===== src/rtl/led_pattern_gen.sv =====
// LED pattern generator: a programmable prescaler steps one of four
// pattern modes (static, binary count, walking one, bouncing one).
module led_pattern_gen #(
    parameter int NUM_LEDS  = 8,
    parameter int DIV_WIDTH = 24
) (
    input  logic                 clk,
    input  logic                 rst,
    input  logic                 en,
    input  logic [1:0]           mode,
    input  logic [DIV_WIDTH-1:0] div,
    input  logic [NUM_LEDS-1:0]  pattern,
    output logic [NUM_LEDS-1:0]  leds,
    output logic                 tick
);

    typedef enum logic [1:0] {
        M_STATIC = 2'd0,
        M_COUNT  = 2'd1,
        M_WALK   = 2'd2,
        M_BOUNCE = 2'd3
    } mode_e;

    typedef enum logic {
        DIR_UP = 1'b0,
        DIR_DN = 1'b1
    } dir_e;

    localparam logic [DIV_WIDTH-1:0] ONE_D = 1;
    localparam logic [NUM_LEDS-1:0]  ONE_L = 1;

    logic [DIV_WIDTH-1:0] r_cnt;
    logic                 r_tick;
    logic [NUM_LEDS-1:0]  r_leds;
    dir_e                 r_dir;
    mode_e                r_mode_q;

    mode_e                w_mode;
    logic                 w_term;
    logic                 w_reload;
    logic [NUM_LEDS-1:0]  w_shl;
    logic [NUM_LEDS-1:0]  w_shr;
    logic [NUM_LEDS-1:0]  w_rot;
    logic [NUM_LEDS-1:0]  w_leds_nx;
    dir_e                 w_dir_nx;

    assign w_mode   = mode_e'(mode);
    // >= rather than == so a shrunken divisor never forces a full wrap
    assign w_term   = (r_cnt >= div);
    assign w_reload = (w_mode != r_mode_q);
    assign w_shl    = r_leds << 1;
    assign w_shr    = r_leds >> 1;
    assign w_rot    = w_shl | (r_leds >> (NUM_LEDS - 1));

    always_comb begin
        w_leds_nx = r_leds;
        w_dir_nx  = r_dir;
        if (w_reload) begin
            unique case (w_mode)
                M_STATIC: w_leds_nx = pattern;
                M_COUNT:  w_leds_nx = '0;
                M_WALK,
                M_BOUNCE: begin
                    w_leds_nx = ONE_L;
                    w_dir_nx  = DIR_UP;
                end
            endcase
        end else begin
            unique case (w_mode)
                M_STATIC: w_leds_nx = pattern;
                M_COUNT: begin
                    if (w_term) w_leds_nx = r_leds + ONE_L;
                end
                M_WALK: begin
                    if (w_term) w_leds_nx = w_rot;
                end
                M_BOUNCE: begin
                    // a single LED has nowhere to bounce to
                    if (w_term && NUM_LEDS > 1) begin
                        if (r_dir == DIR_UP) begin
                            w_leds_nx = w_shl;
                            if (w_shl[NUM_LEDS-1]) w_dir_nx = DIR_DN;
                        end else begin
                            w_leds_nx = w_shr;
                            if (w_shr[0]) w_dir_nx = DIR_UP;
                        end
                    end
                end
            endcase
        end
    end

    always_ff @(posedge clk) begin
        if (rst) begin
            r_cnt    <= '0;
            r_tick   <= 1'b0;
            r_leds   <= '0;
            r_dir    <= DIR_UP;
            r_mode_q <= M_STATIC;
        end else if (en) begin
            r_cnt    <= w_term ? '0 : r_cnt + ONE_D;
            r_tick   <= w_term;
            r_leds   <= w_leds_nx;
            r_dir    <= w_dir_nx;
            r_mode_q <= w_mode;
        end else begin
            r_tick   <= 1'b0;
        end
    end

    assign leds = r_leds;
    assign tick = r_tick;

endmodule

===== config.mk =====
export PLATFORM = asap7
export DESIGN_NAME = led_pattern_gen
export DESIGN_NICKNAME = d
export VERILOG_FILES = /design/src/rtl/led_pattern_gen.sv
export SDC_FILE = /design/constraint.sdc
export NUM_CORES = 1
export LEC_CHECK = 0
export BUFFER_PORTS_ARGS = -buffer_cell BUFx2_ASAP7_75t_R
export CORE_UTILIZATION = 53
export CORNER = BC
export CTS_BUF_LIST = BUFx4_ASAP7_75t_R BUFx8_ASAP7_75t_R
export DETAILED_ROUTE_END_ITERATION = 10
export HOLD_SLACK_MARGIN = 10.0
export PLACE_DENSITY = 0.89
export SYNTH_ARGS = -nofsm -noshare
export SYNTH_HDL_FRONTEND = slang
export SYNTH_SLANG_ARGS = --single-unit
export TNS_END_PERCENT = 5

===== constraint.sdc =====
# times in ps, capacitances in fF
create_clock -name clk -period 240 [get_ports clk]
set_input_delay 36 -clock clk [delete_from_list [all_inputs] [get_ports clk]]
set_output_delay 36 -clock clk [all_outputs]
set_load 2 [all_outputs]

==> summary.md, run 1 <==
| Metric | Value |
|---|---|
| Status | `finished with violations` |
| Violated checks | `negative setup slack` |
| Root Driver | `BUFx4` |
| Routed vias | `3131` |
| Critical Path Start Type | `flop` |
| Gr ovfl total | `0` |
| Yosys warns | `1` |
| DP HPWL | `600.1 µm` |
| Period utilization | `101.5%` |
| Adder-cell area share of the yosys netlist | `approximately 2.1%` |
| Post-synthesis compound-gate area fraction | `21.77%` |
| Routed vias/inst | `around 7.2` |
| Worst-Skew Late Latency | `about 41 ps` |
| Mapped Cells | `294` |
| Worst-Margin Slew | `65.16 ps` |
| Buffers on Ports | `45` |
| Relative slew slack | `79.64%` |
| Main synth FF type | `DFFHQNx1` |
| Setup TNS | `-17.38 ps` |
| Fillers | `between 300 and 400` |
| Total GRT Usage | `roughly 9%` |
| Worst Path Max Fanout | `7` |
| Req. time, crit path | `269 ps` |
| Tmin final | `approximately 240 ps` |
| Buf+Inv Stages, Crit Path | `2` |
| Library cells used by synthesis | `33` |
| Fin. max-slew vios | `0` |
| Final ANT Viol Nets | `0` |
| Synthesized flop and latch total | `36` |
| WL M4 | `83 µm` |
| CP peak stage delay | `40 ps` |
| DRC | `0` |
| Final Instance Area | `46.16 µm²` |
| CTS Hold Bufs | `0` |
| Worst-path clk slew | `17 ps` |
| Dpl cell area | `around 45 µm²` |
| Initial DRC count | `87` |
| Clock Tree Buf Depth | `2` |
| Critical path cell sequence | `BUFx3 -> XNOR2x2 -> OR5x1 -> OR5x1 -> NOR2x1 -> AO221x2 -> BUFx6f -> OAI21x1 -> AOI211x1` |
| RSZ-0062 raised after global routing | `yes` |
| Global-route wire length before repair | `1.297 mm` |
| Worst min path class | `primary input to flop` |
| Final Hold Slack | `14.49 ps` |
| Share of layout cells above drive strength 1 | `46.52%` |
| TritonCTS clock tree | `built` |
| Fin cells | `434` |
| Fmax | `4104 MHz` |
| Top Ports | `46` |
| Critical path endpoint category | `flop` |
| Total CTS buffers | `5` |
| Final Wtd Congestion | `0.5515` |
| XOR/XNOR Fraction of Synth Area | `9.358%` |
| Total power | `between 0.5 and 0.6 mW` |
| Most common cell in the netlist | `DFFHQNx1` |
| Simple-Gate Fraction of Synth Area | `33.95%` |
| CP delay by family, top | `simple AND/OR/NAND/NOR gates` |
| Core Rows | `30` |
| Sequential area share after synthesis | `27.84%` |
| Crit path kind | `flop to flop` |
| Main combinational cell family by area after synthesis | `simple AND/OR/NAND/NOR gates` |
| Layout Nets | `just over 400` |
| Fin worst setup slack | `-3.694 ps` |
| Commonest cells post-synth | `DFFHQNx1 (36), AND3x1 (26), NAND2x1 (25), OR3x1 (19), AO21x1 (16)` |
| Starting density of the core | `55.61%` |
| Core Box Area | `67.80 µm²` |
| Die X | `roughly 10 µm` |
| Die Span Y | `10.43 µm` |
| DR WL M3 | `382 µm` |
| Max H-tree Level | `2` |
| Final hold vios | `0` |
| CP most frequent cell | `OR5x1` |
| Async SR Flop Fraction | `0%` |
| Lkg Pwr | `roughly 32 nW` |
| Placed insts | `420` |
| Largest net degree at the start of global routing | `16` |
| Peak VDD IR | `3.189 mV` |
| Inserted Diodes | `0` |
| Setup violations, final | `6` |
| Power per cell area | `about 11000 mW/mm²` |
| Number of global-route vias before repair | `2923` |
| Area leader, netlist | `DFFHQNx1` |
| Post-synth top area share | `roughly 28%` |
| WL M2 | `275 µm` |
| Full die area | `about 110 µm²` |
| Slowest CP cell | `DFFHQNx1` |
| WL/cell | `1.779 µm` |
| CTS Sinks | `36` |
| Crit path DAT | `about 270 ps` |
| Post-Syn Area | `about 38 µm²` |
| Total length of routed wires | `772 µm` |
| # Max-Cap Violations | `0` |
| Synth area leaders | `DFFHQNx1 (28%), XNOR2x2 (6.4%), AND3x1 (6.0%), NAND2x1 (5.8%), OR3x1 (4.4%)` |
| Clock skew | `about 2.5 ps` |
| P&R area growth vs syn | `22.43%` |
| DRT Pass-1 Iters | `4` |
| Mapped Nets | `331` |
| Syn avg cell area | `~0.13 µm²` |
==> timing repair <==
action                                  CTS  global route
endpoints found under the setup margin    2            10
gates resized for setup                   1             0
gates cloned                              1             0
setup buffers                             5             0
pin swaps                                 7             5
==> final cells by class <==
type / instances / area (µm²) / share of cell area [%]
sequential: 36 / 10.50 / 22.74
multi-input combinational: 229 / 25.34 / 54.90
timing repair buffer: 88 / 7.203 / 15.60
clock inverter: 2 / 0.1166 / 0.2527
clock buffer: 6 / 0.6853 / 1.485
inverter: 13 / 0.5686 / 1.232
tap: 60 / 1.750 / 3.790
==> state kept, by name (all words and copies together), names as in the netlist <==
name      flops
r_dir         1
tick          1
r_cnt        24
leds          8
r_mode_q      2
==> cells by family after synthesis <==
family,Yosys count
simple gates,136
compound gates,65
flops,36
buf+inv,29
xor+xnor,22
fa+ha+maj,6
==> report_power, final <==
group          internal, mW  switching [mW]
registers             0.235         0.00888
clock network        0.0712          0.0778
logic                0.0608          0.0598
==> path summary, 6_finish.rpt <==
check | startpoint | to | slack [ps] | depth (start not counted)
worst max register to register | r_cnt[14] | leds[0] | -4 | 9
worst min-delay path | rst | leds[1] | 14 | 2
worst min register to register | leds[7] | leds[7] | 47 | 1
worst max-delay path | r_cnt[14] | leds[0] | -4 | 9
==> routing by layer <==
metal  GRT usage, %  share of wire (%)  vias up
M1                -                  -     1237
M2            20.08                 36     1641
M3            18.10                 49      218
M4            2.956                 11       35
M5            2.344                3.9        0
M6                0                  0        0
M7                0                  0        -
==> worst register-to-register path, stage delays in order (launching register included) <==
cell and delay (ps):
DFFHQNx1 40, BUFx3 17, XNOR2x2 26, OR5x1 34, OR5x1 31, NOR2x1 8
AO221x2 26, BUFx6f 17, OAI21x1 18, AOI211x1 15
==> cells in the final DEF (no fill, tap or decap), types with 13 or more instances in the layout <==
master	instances
OR2x2	14
XNOR2x2	15
AND3x1	26
BUFx3	39
INVx1	13
NAND2x1	25
BUFx2	46
OR3x1	19
AND2x2	15
DFFHQNx1	36
AO21x1	16
==> stage by stage <==
step | worst slack, ps | util (%)
2_1_floorplan | -17.25 | -
3_5_place_dp | -14.91 | 66.13
3_3_place_gp | -11.95 | 66.13
6_report | -3.694 | 68.09
5_1_grt | -8.617 | 68.09
4_1_cts | 0.1954 | 68.09
No activity file was read; power rests on OpenSTA's default activity.
==> inputs of run 2 (changes only) <==
Settings changed: BUFFER_PORTS_ARGS -buffer_cell BUFx2_ASAP7_75t_R to not set, CORE_UTILIZATION 53 to 59, DONT_BUFFER_PORTS set to 1.
==> summary.md, run 2 (synthesis gave the netlist of run 1 again) <==
| Metric | Value |
|---|---|
| Status | `finished with violations (unchanged)` |
| Violated checks | `negative hold slack, negative setup slack (was negative setup slack)` |
| P&R area growth vs syn | `13.57% (was 22.43%)` |
| DRC | `0 (unchanged)` |
| Most common cell after layout, fill and taps aside | `DFFHQNx1 (was BUFx2)` |
| Max H-tree Level | `2 (unchanged)` |
| Fmax | `4135 MHz (was 4104 MHz)` |
| DP HPWL | `571.5 µm (was 600.1 µm)` |
| Lkg Pwr | `29.84 nW (was 31.92 nW)` |
| Critical path endpoint category | `flop (unchanged)` |
| Routed vias | `2929 (was 3131)` |
| Initial DRC count | `125 (was 87)` |
| Most frequent cells in the layout | `DFFHQNx1 (36), BUFx3 (33), AND3x1 (26) (was BUFx2 (46), BUFx3 (39), DFFHQNx1 (36))` |
| Full die area | `99.88 µm² (was 108.9 µm²)` |
| Number of global-route vias before repair | `2701 (was 2923)` |
| RSZ-0062 raised after global routing | `yes (unchanged)` |
| Layout Nets | `367 (was 410)` |
| Int Pwr | `0.3446 mW (was 0.3668 mW)` |
| Clock skew | `2.462 ps (was 2.490 ps)` |
| Crit path kind | `flop to flop (unchanged)` |
| DRT Pass-1 Iters | `4 (unchanged)` |
| Core Rows | `29 (was 30)` |
| Crit path DAT | `274 ps (was 273 ps)` |
| Relative slew slack | `81.12% (was 79.64%)` |
| Reg power frac | `51.3% (was 47.5%)` |
| Die Span Y | `9.994 µm (was 10.43 µm)` |
| Buffers on Ports | `0 (was 45)` |
| Starting density of the core | `60.66% (was 55.61%)` |
| Die X | `9.994 µm (was 10.43 µm)` |
| Power per cell area | `11100 mW/mm² (was 11120 mW/mm²)` |
| Largest net degree at the start of global routing | `19 (was 16)` |
| Worst-Skew Late Latency | `41 ps (about the same)` |
| Peak VDD IR | `3.207 mV (was 3.189 mV)` |
| Inserted Diodes | `0 (unchanged)` |
| Final ANT Viol Nets | `0 (unchanged)` |
| Global-route wire length before repair | `1.175 mm (was 1.297 mm)` |
| Total GRT Usage | `8.962% (was 8.973%)` |
| Switching Share | `27.52% (was 28.54%)` |
| Worst Path Max Fanout | `4 (was 7)` |
| Setup violations, final | `2 (was 6)` |
| Worst-Margin Slew | `60.42 ps (was 65.16 ps)` |
| Fin cells | `389 (was 434)` |
| Fin. max-slew vios | `0 (unchanged)` |
| Worst min path class | `primary input to flop (unchanged)` |
| Worst-path clk slew | `16 ps (was 17 ps)` |
| Clock Power Share | `29.3% (was 29.0%)` |
| DP Worst Slack | `-13.78 ps (was -14.91 ps)` |
| Gr ovfl total | `0 (unchanged)` |
| CTS Hold Bufs | `10 (was 0)` |
| Routed vias/inst | `7.530 (was 7.214)` |
| Final Wtd Congestion | `0.5349 (was 0.5515)` |
| Core Box Area | `62.15 µm² (was 67.80 µm²)` |
| # Max-Cap Violations | `0 (unchanged)` |
| Req. time, crit path | `272 ps (was 269 ps)` |
| Top Ports | `46 (unchanged)` |
| Share of layout cells above drive strength 1 | `39.58% (was 46.52%)` |
| WL/cell | `1.897 µm (was 1.779 µm)` |
| Tmin final | `241.9 ps (was 243.7 ps)` |
| Clock Tree Buf Depth | `2 (unchanged)` |
| Placed insts | `368 (was 420)` |
| Total CTS buffers | `5 (unchanged)` |
| Largest reg by FF count | `r_cnt (unchanged)` |
| Fin worst setup slack | `-1.858 ps (was -3.694 ps)` |
| Number of flip-flops in the largest register | `24 (unchanged)` |
| Switching pwr | `0.1309 mW (was 0.1465 mW)` |
| Critical Path Start Type | `flop (unchanged)` |
| Logic pwr share | `19.4% (was 23.5%)` |
| Fin util | `68.90% (was 68.09%)` |
| Final Hold Slack | `-11.07 ps (was 14.49 ps)` |
| Total length of routed wires | `738 µm (was 772 µm)` |
| Root Driver | `BUFx4 (unchanged)` |
| Final hold vios | `5 (was 0)` |
| TritonCTS clock tree | `built (unchanged)` |
| CTS Sinks | `36 (unchanged)` |
| Period utilization | `100.8% (was 101.5%)` |
==> run 2: cell types whose count changed in the layout (fill, tap and decap cells not counted), sizes merged <==
cell,change
BUF,-43
==> run 2: area by class of cell <==
class / count / area [µm²]
Clock buffer: 6 / 0.6124
Clock inverter: 2 / 0.1312
Fill cell: 281 / 19.33
Inverter: 13 / 0.5686
Multi-Input combinational cell: 229 / 25.34
Sequential cell: 36 / 10.50
Tap cell: 58 / 1.691
Timing Repair Buffer: 45 / 3.980
==> run 2: power by group through the flow <==
| stage | Sequential [mW] | Combinational, mW | Clock [mW] |
|---|---|---|---|
| after global routing | 0.244 | 0.0953 | 0.147 |
| final | 0.244 | 0.0921 | 0.139 |
| after floorplan | 0.251 | 0.0841 | 0 |
| after CTS | 0.244 | 0.0914 | 0.141 |
| after global placement | 0.252 | 0.0872 | 0 |
| after detailed placement | 0.252 | 0.0885 | 0 |
==> run 2: worst max-delay path, cell delays in order (launching register included) <==
cell	delay [ps]
DFFHQNx1	47
OR4x1	33
OR5x1	31
OR4x1	31
OR4x2	32
OR3x1	26
OR2x2	20
AOI221x1	10
==> run 2: per-stage QoR <==
stage                     instance area [µm²]  setup TNS, ps  power (mW)
after floorplan                         37.72         -193.3      0.3356
after global placement                  41.00         -18.22      0.3387
after detailed placement                41.00         -32.24      0.3403
after CTS                               42.69        -0.5393      0.4759
after global routing                    42.82         -31.04      0.4860
final                                   42.82         -2.350      0.4755
==> run 2: worst paths after layout <==
check / from / cells past startpoint / slack [ps] / end
max: r_cnt[14] / 7 / -2 / r_cnt[23]
min: rst / 1 / -11 / leds[5]
max reg2reg: r_cnt[14] / 7 / -2 / r_cnt[23]
min reg2reg: leds[7] / 1 / 46 / leds[7]
==> run 2: layer usage <==
| layer | routed length [µm] | GRT usage (%) | vias to the layer above | share of wire (%) |
|---|---|---|---|---|
| M1 | - | - | 1151 | - |
| M3 | 374 | 18.98 | 202 | 51 |
| M5 | 28 | 2.742 | 0 | 3.8 |
| M2 | 248 | 18.41 | 1550 | 34 |
| M6 | 0 | 0 | 0 | 0 |
| M4 | 87 | 3.040 | 26 | 12 |
| M7 | 0 | 0 | - | 0 |
==> run 2: timing repair <==
action,4_1_cts,5_1_grt
endpoints found under the setup margin,7,9
setup buffers,2,1
pin swaps,5,13
endpoints found under the hold margin,13,8
gates resized for setup,2,2
==> inputs of run 3 (changes only) <==
Settings changed: SETUP_SLACK_MARGIN set to 20.0.
==> summary.md, run 3 (synthesis gave the netlist of run 1 again) <==
| Metric | Value |
|---|---|
| Die X | `9.994 µm (unchanged)` |
| Routed vias/inst | `7.600 (was 7.530)` |
| Worst-Skew Late Latency | `41 ps (about the same)` |
| Worst Path Max Fanout | `6 (was 4)` |
| Lkg Pwr | `29.85 nW (was 29.84 nW)` |
| Worst min path class | `primary input to flop (unchanged)` |
| Number of flip-flops in the largest register | `24 (unchanged)` |
| Req. time, crit path | `270 ps (was 272 ps)` |
| Buffers on Ports | `0 (unchanged)` |
| DRT Pass-1 Iters | `4 (unchanged)` |
| Routed vias | `2926 (was 2929)` |
| Reg-to-reg startpoint | `r_cnt[12] (was r_cnt[14])` |
| Max H-tree Level | `2 (unchanged)` |
| Top Ports | `46 (unchanged)` |
| Tmin final | `237.3 ps (was 241.9 ps)` |
| Period utilization | `98.88% (was 100.8%)` |
| Hold EP | `leds[7] (was leds[5])` |
| Total length of routed wires | `739 µm (was 738 µm)` |
| Setup violations, final | `0 (was 2)` |
| Final Wtd Congestion | `0.5349 (unchanged)` |
| Worst-path clk slew | `17 ps (was 16 ps)` |
| Crit path kind | `flop to flop (unchanged)` |
| Global-route wire length before repair | `1.169 mm (was 1.175 mm)` |
| WL/cell | `1.919 µm (was 1.897 µm)` |
| Most common cell after layout, fill and taps aside | `DFFHQNx1 (unchanged)` |
| Power per cell area | `11140 mW/mm² (was 11100 mW/mm²)` |
| Full die area | `99.88 µm² (unchanged)` |
| Violated checks | `negative hold slack (was negative hold slack, negative setup slack)` |
| DRC | `0 (unchanged)` |
| CP delay by family, top | `simple AND/OR/NAND/NOR gates (unchanged)` |
| Final ANT Viol Nets | `0 (unchanged)` |
| Number of global-route vias before repair | `2692 (was 2701)` |
| Slowest CP cell | `DFFHQNx1 (unchanged)` |
| Total GRT Usage | `8.933% (was 8.962%)` |
| Worst-Margin Slew | `61.45 ps (was 60.42 ps)` |
| Starting density of the core | `60.66% (unchanged)` |
| Layout Nets | `363 (was 367)` |
| Hold Crit Start | `rst (unchanged)` |
| Fin util | `68.80% (was 68.90%)` |
| Gr ovfl total | `0 (unchanged)` |
| Root Driver | `BUFx4 (unchanged)` |
| Final Instance Area | `42.76 µm² (was 42.82 µm²)` |
| R2r setup slk | `3 ps (was -2 ps)` |
| Crit path DAT | `267 ps (was 274 ps)` |
| Buf+Inv Stages, Crit Path | `1 (was 0)` |
| R2r worst-path depth | `8 (was 7)` |
| Critical path endpoint category | `flop (unchanged)` |
| Dpl cell area | `41.00 µm² (unchanged)` |
| Clock skew | `2.391 ps (was 2.462 ps)` |
| Final hold vios | `6 (was 5)` |
| Critical path cell sequence | `XNOR2x2 -> OR5x1 -> OR5x1 -> NOR2x1 -> AO221x2 -> BUFx6f -> OAI21x1 -> AOI211x1 (was OR4x1 -> OR5x1 -> OR4x1 -> OR4x2 -> OR3x1 -> OR2x2 -> AOI221x1)` |
| Die Span Y | `9.994 µm (unchanged)` |
| Fin. max-slew vios | `0 (unchanged)` |
| Clock Tree Buf Depth | `2 (unchanged)` |
| Largest reg by FF count | `r_cnt (unchanged)` |
| RSZ-0062 raised after global routing | `yes (unchanged)` |
| # Max-Cap Violations | `0 (unchanged)` |
| CTS Sinks | `36 (unchanged)` |
| CP most frequent cell | `OR5x1 (was OR4x1)` |
| Fmax | `4214 MHz (was 4135 MHz)` |
| Share of layout cells above drive strength 1 | `38.84% (was 39.58%)` |
| Critical Path Start Type | `flop (unchanged)` |
| CP peak stage delay | `47 ps (about the same)` |
| Status | `finished with violations (unchanged)` |
| Placed insts | `368 (unchanged)` |
| Core Box Area | `62.15 µm² (unchanged)` |
| RR Endpoint | `leds[5] (was r_cnt[23])` |
| Relative slew slack | `80.80% (was 81.12%)` |
| CTS Hold Bufs | `5 (was 10)` |
| Most frequent cells in the layout | `DFFHQNx1 (36), BUFx3 (33), AND3x1 (26) (unchanged)` |
| DP HPWL | `571.5 µm (unchanged)` |
| Largest net degree at the start of global routing | `19 (unchanged)` |
| Total CTS buffers | `5 (unchanged)` |
| Total power | `0.4764 mW (was 0.4755 mW)` |
| P&R area growth vs syn | `13.42% (was 13.57%)` |
| Inserted Diodes | `0 (unchanged)` |
| TritonCTS clock tree | `built (unchanged)` |
| Hold path depth | `1 (unchanged)` |
| Final Hold Slack | `-10.61 ps (was -11.07 ps)` |
| Core Rows | `29 (unchanged)` |
| Setup TNS | `0 ps (was -2.350 ps)` |
| Fin cells | `385 (was 389)` |
| Peak VDD IR | `3.239 mV (was 3.207 mV)` |
| Initial DRC count | `121 (was 125)` |
run 3: cell types whose count changed in the layout (fill, tap and decap cells not counted):
| cell | previous run | this run |
|---|---|---|
| AND2x2 | 15 | 11 |
| BUFx2 | 9 | 5 |
| AND2x4 | 0 | 4 |
run 3: how the worst max path moves through the flow:
stage / start / endpoint / slack (ps) / cells past startpoint
after floorplan: r_cnt[1] / r_cnt[18] / -17 / 8
after global placement: r_cnt[12] / r_cnt[23] / -10 / 7
after detailed placement: r_cnt[14] / r_cnt[23] / -14 / 7
after CTS: r_cnt[12] / leds[5] / 0.3 / 8
after global routing: r_cnt[12] / leds[5] / -4 / 8
final: r_cnt[12] / leds[5] / 3 / 8
run 3: stage by stage:
| stage | setup slack, ps | hold WS (ps) |
|---|---|---|
| after floorplan | -17.25 | 41.02 |
| final | 2.684 | -10.61 |
| after global placement | -10.36 | 32.93 |
| after detailed placement | -13.78 | 33.02 |
| after global routing | -3.802 | -12.92 |
| after CTS | 0.3020 | -11.50 |
run 3: report_power, final:
part           switching, mW  total, mW  internal [mW]
logic                 0.0456     0.0919         0.0463
clock network         0.0773      0.141         0.0633
registers            0.00907      0.244          0.235
run 3: final cells by class:
| type | instances | area (µm²) |
|---|---|---|
| well taps | 58 | 1.691 |
| inverters | 13 | 0.5686 |
| repair buffers | 41 | 3.689 |
| fillers | 291 | 19.39 |
| clock inverters | 2 | 0.1312 |
| clock buffers | 6 | 0.6124 |
| flip-flops and latches | 36 | 10.50 |
| multi-input cells | 229 | 25.57 |
run 3: per-layer routing:
metal / share of wire, % / GRT usage (%) / wire (µm) / up-vias
M1: - / - / - / 1143
M2: 33 / 18.34 / 244 / 1539
M3: 50 / 18.92 / 373 / 216
M4: 12 / 3.040 / 91 / 28
M5: 3.9 / 2.742 / 29 / 0
M6: 0 / 0 / 0 / 0
M7: 0 / 0 / 0 / -
run 3: repair_timing:
action | 4_1_cts | 5_1_grt
hold endpoints to repair | 13 | 10
endpoints found under the setup margin | 34 | 34
setup buffers | 2 | 2
gates resized for setup | 3 | 4
pin swaps | 9 | 38
gates cloned | 0 | 0
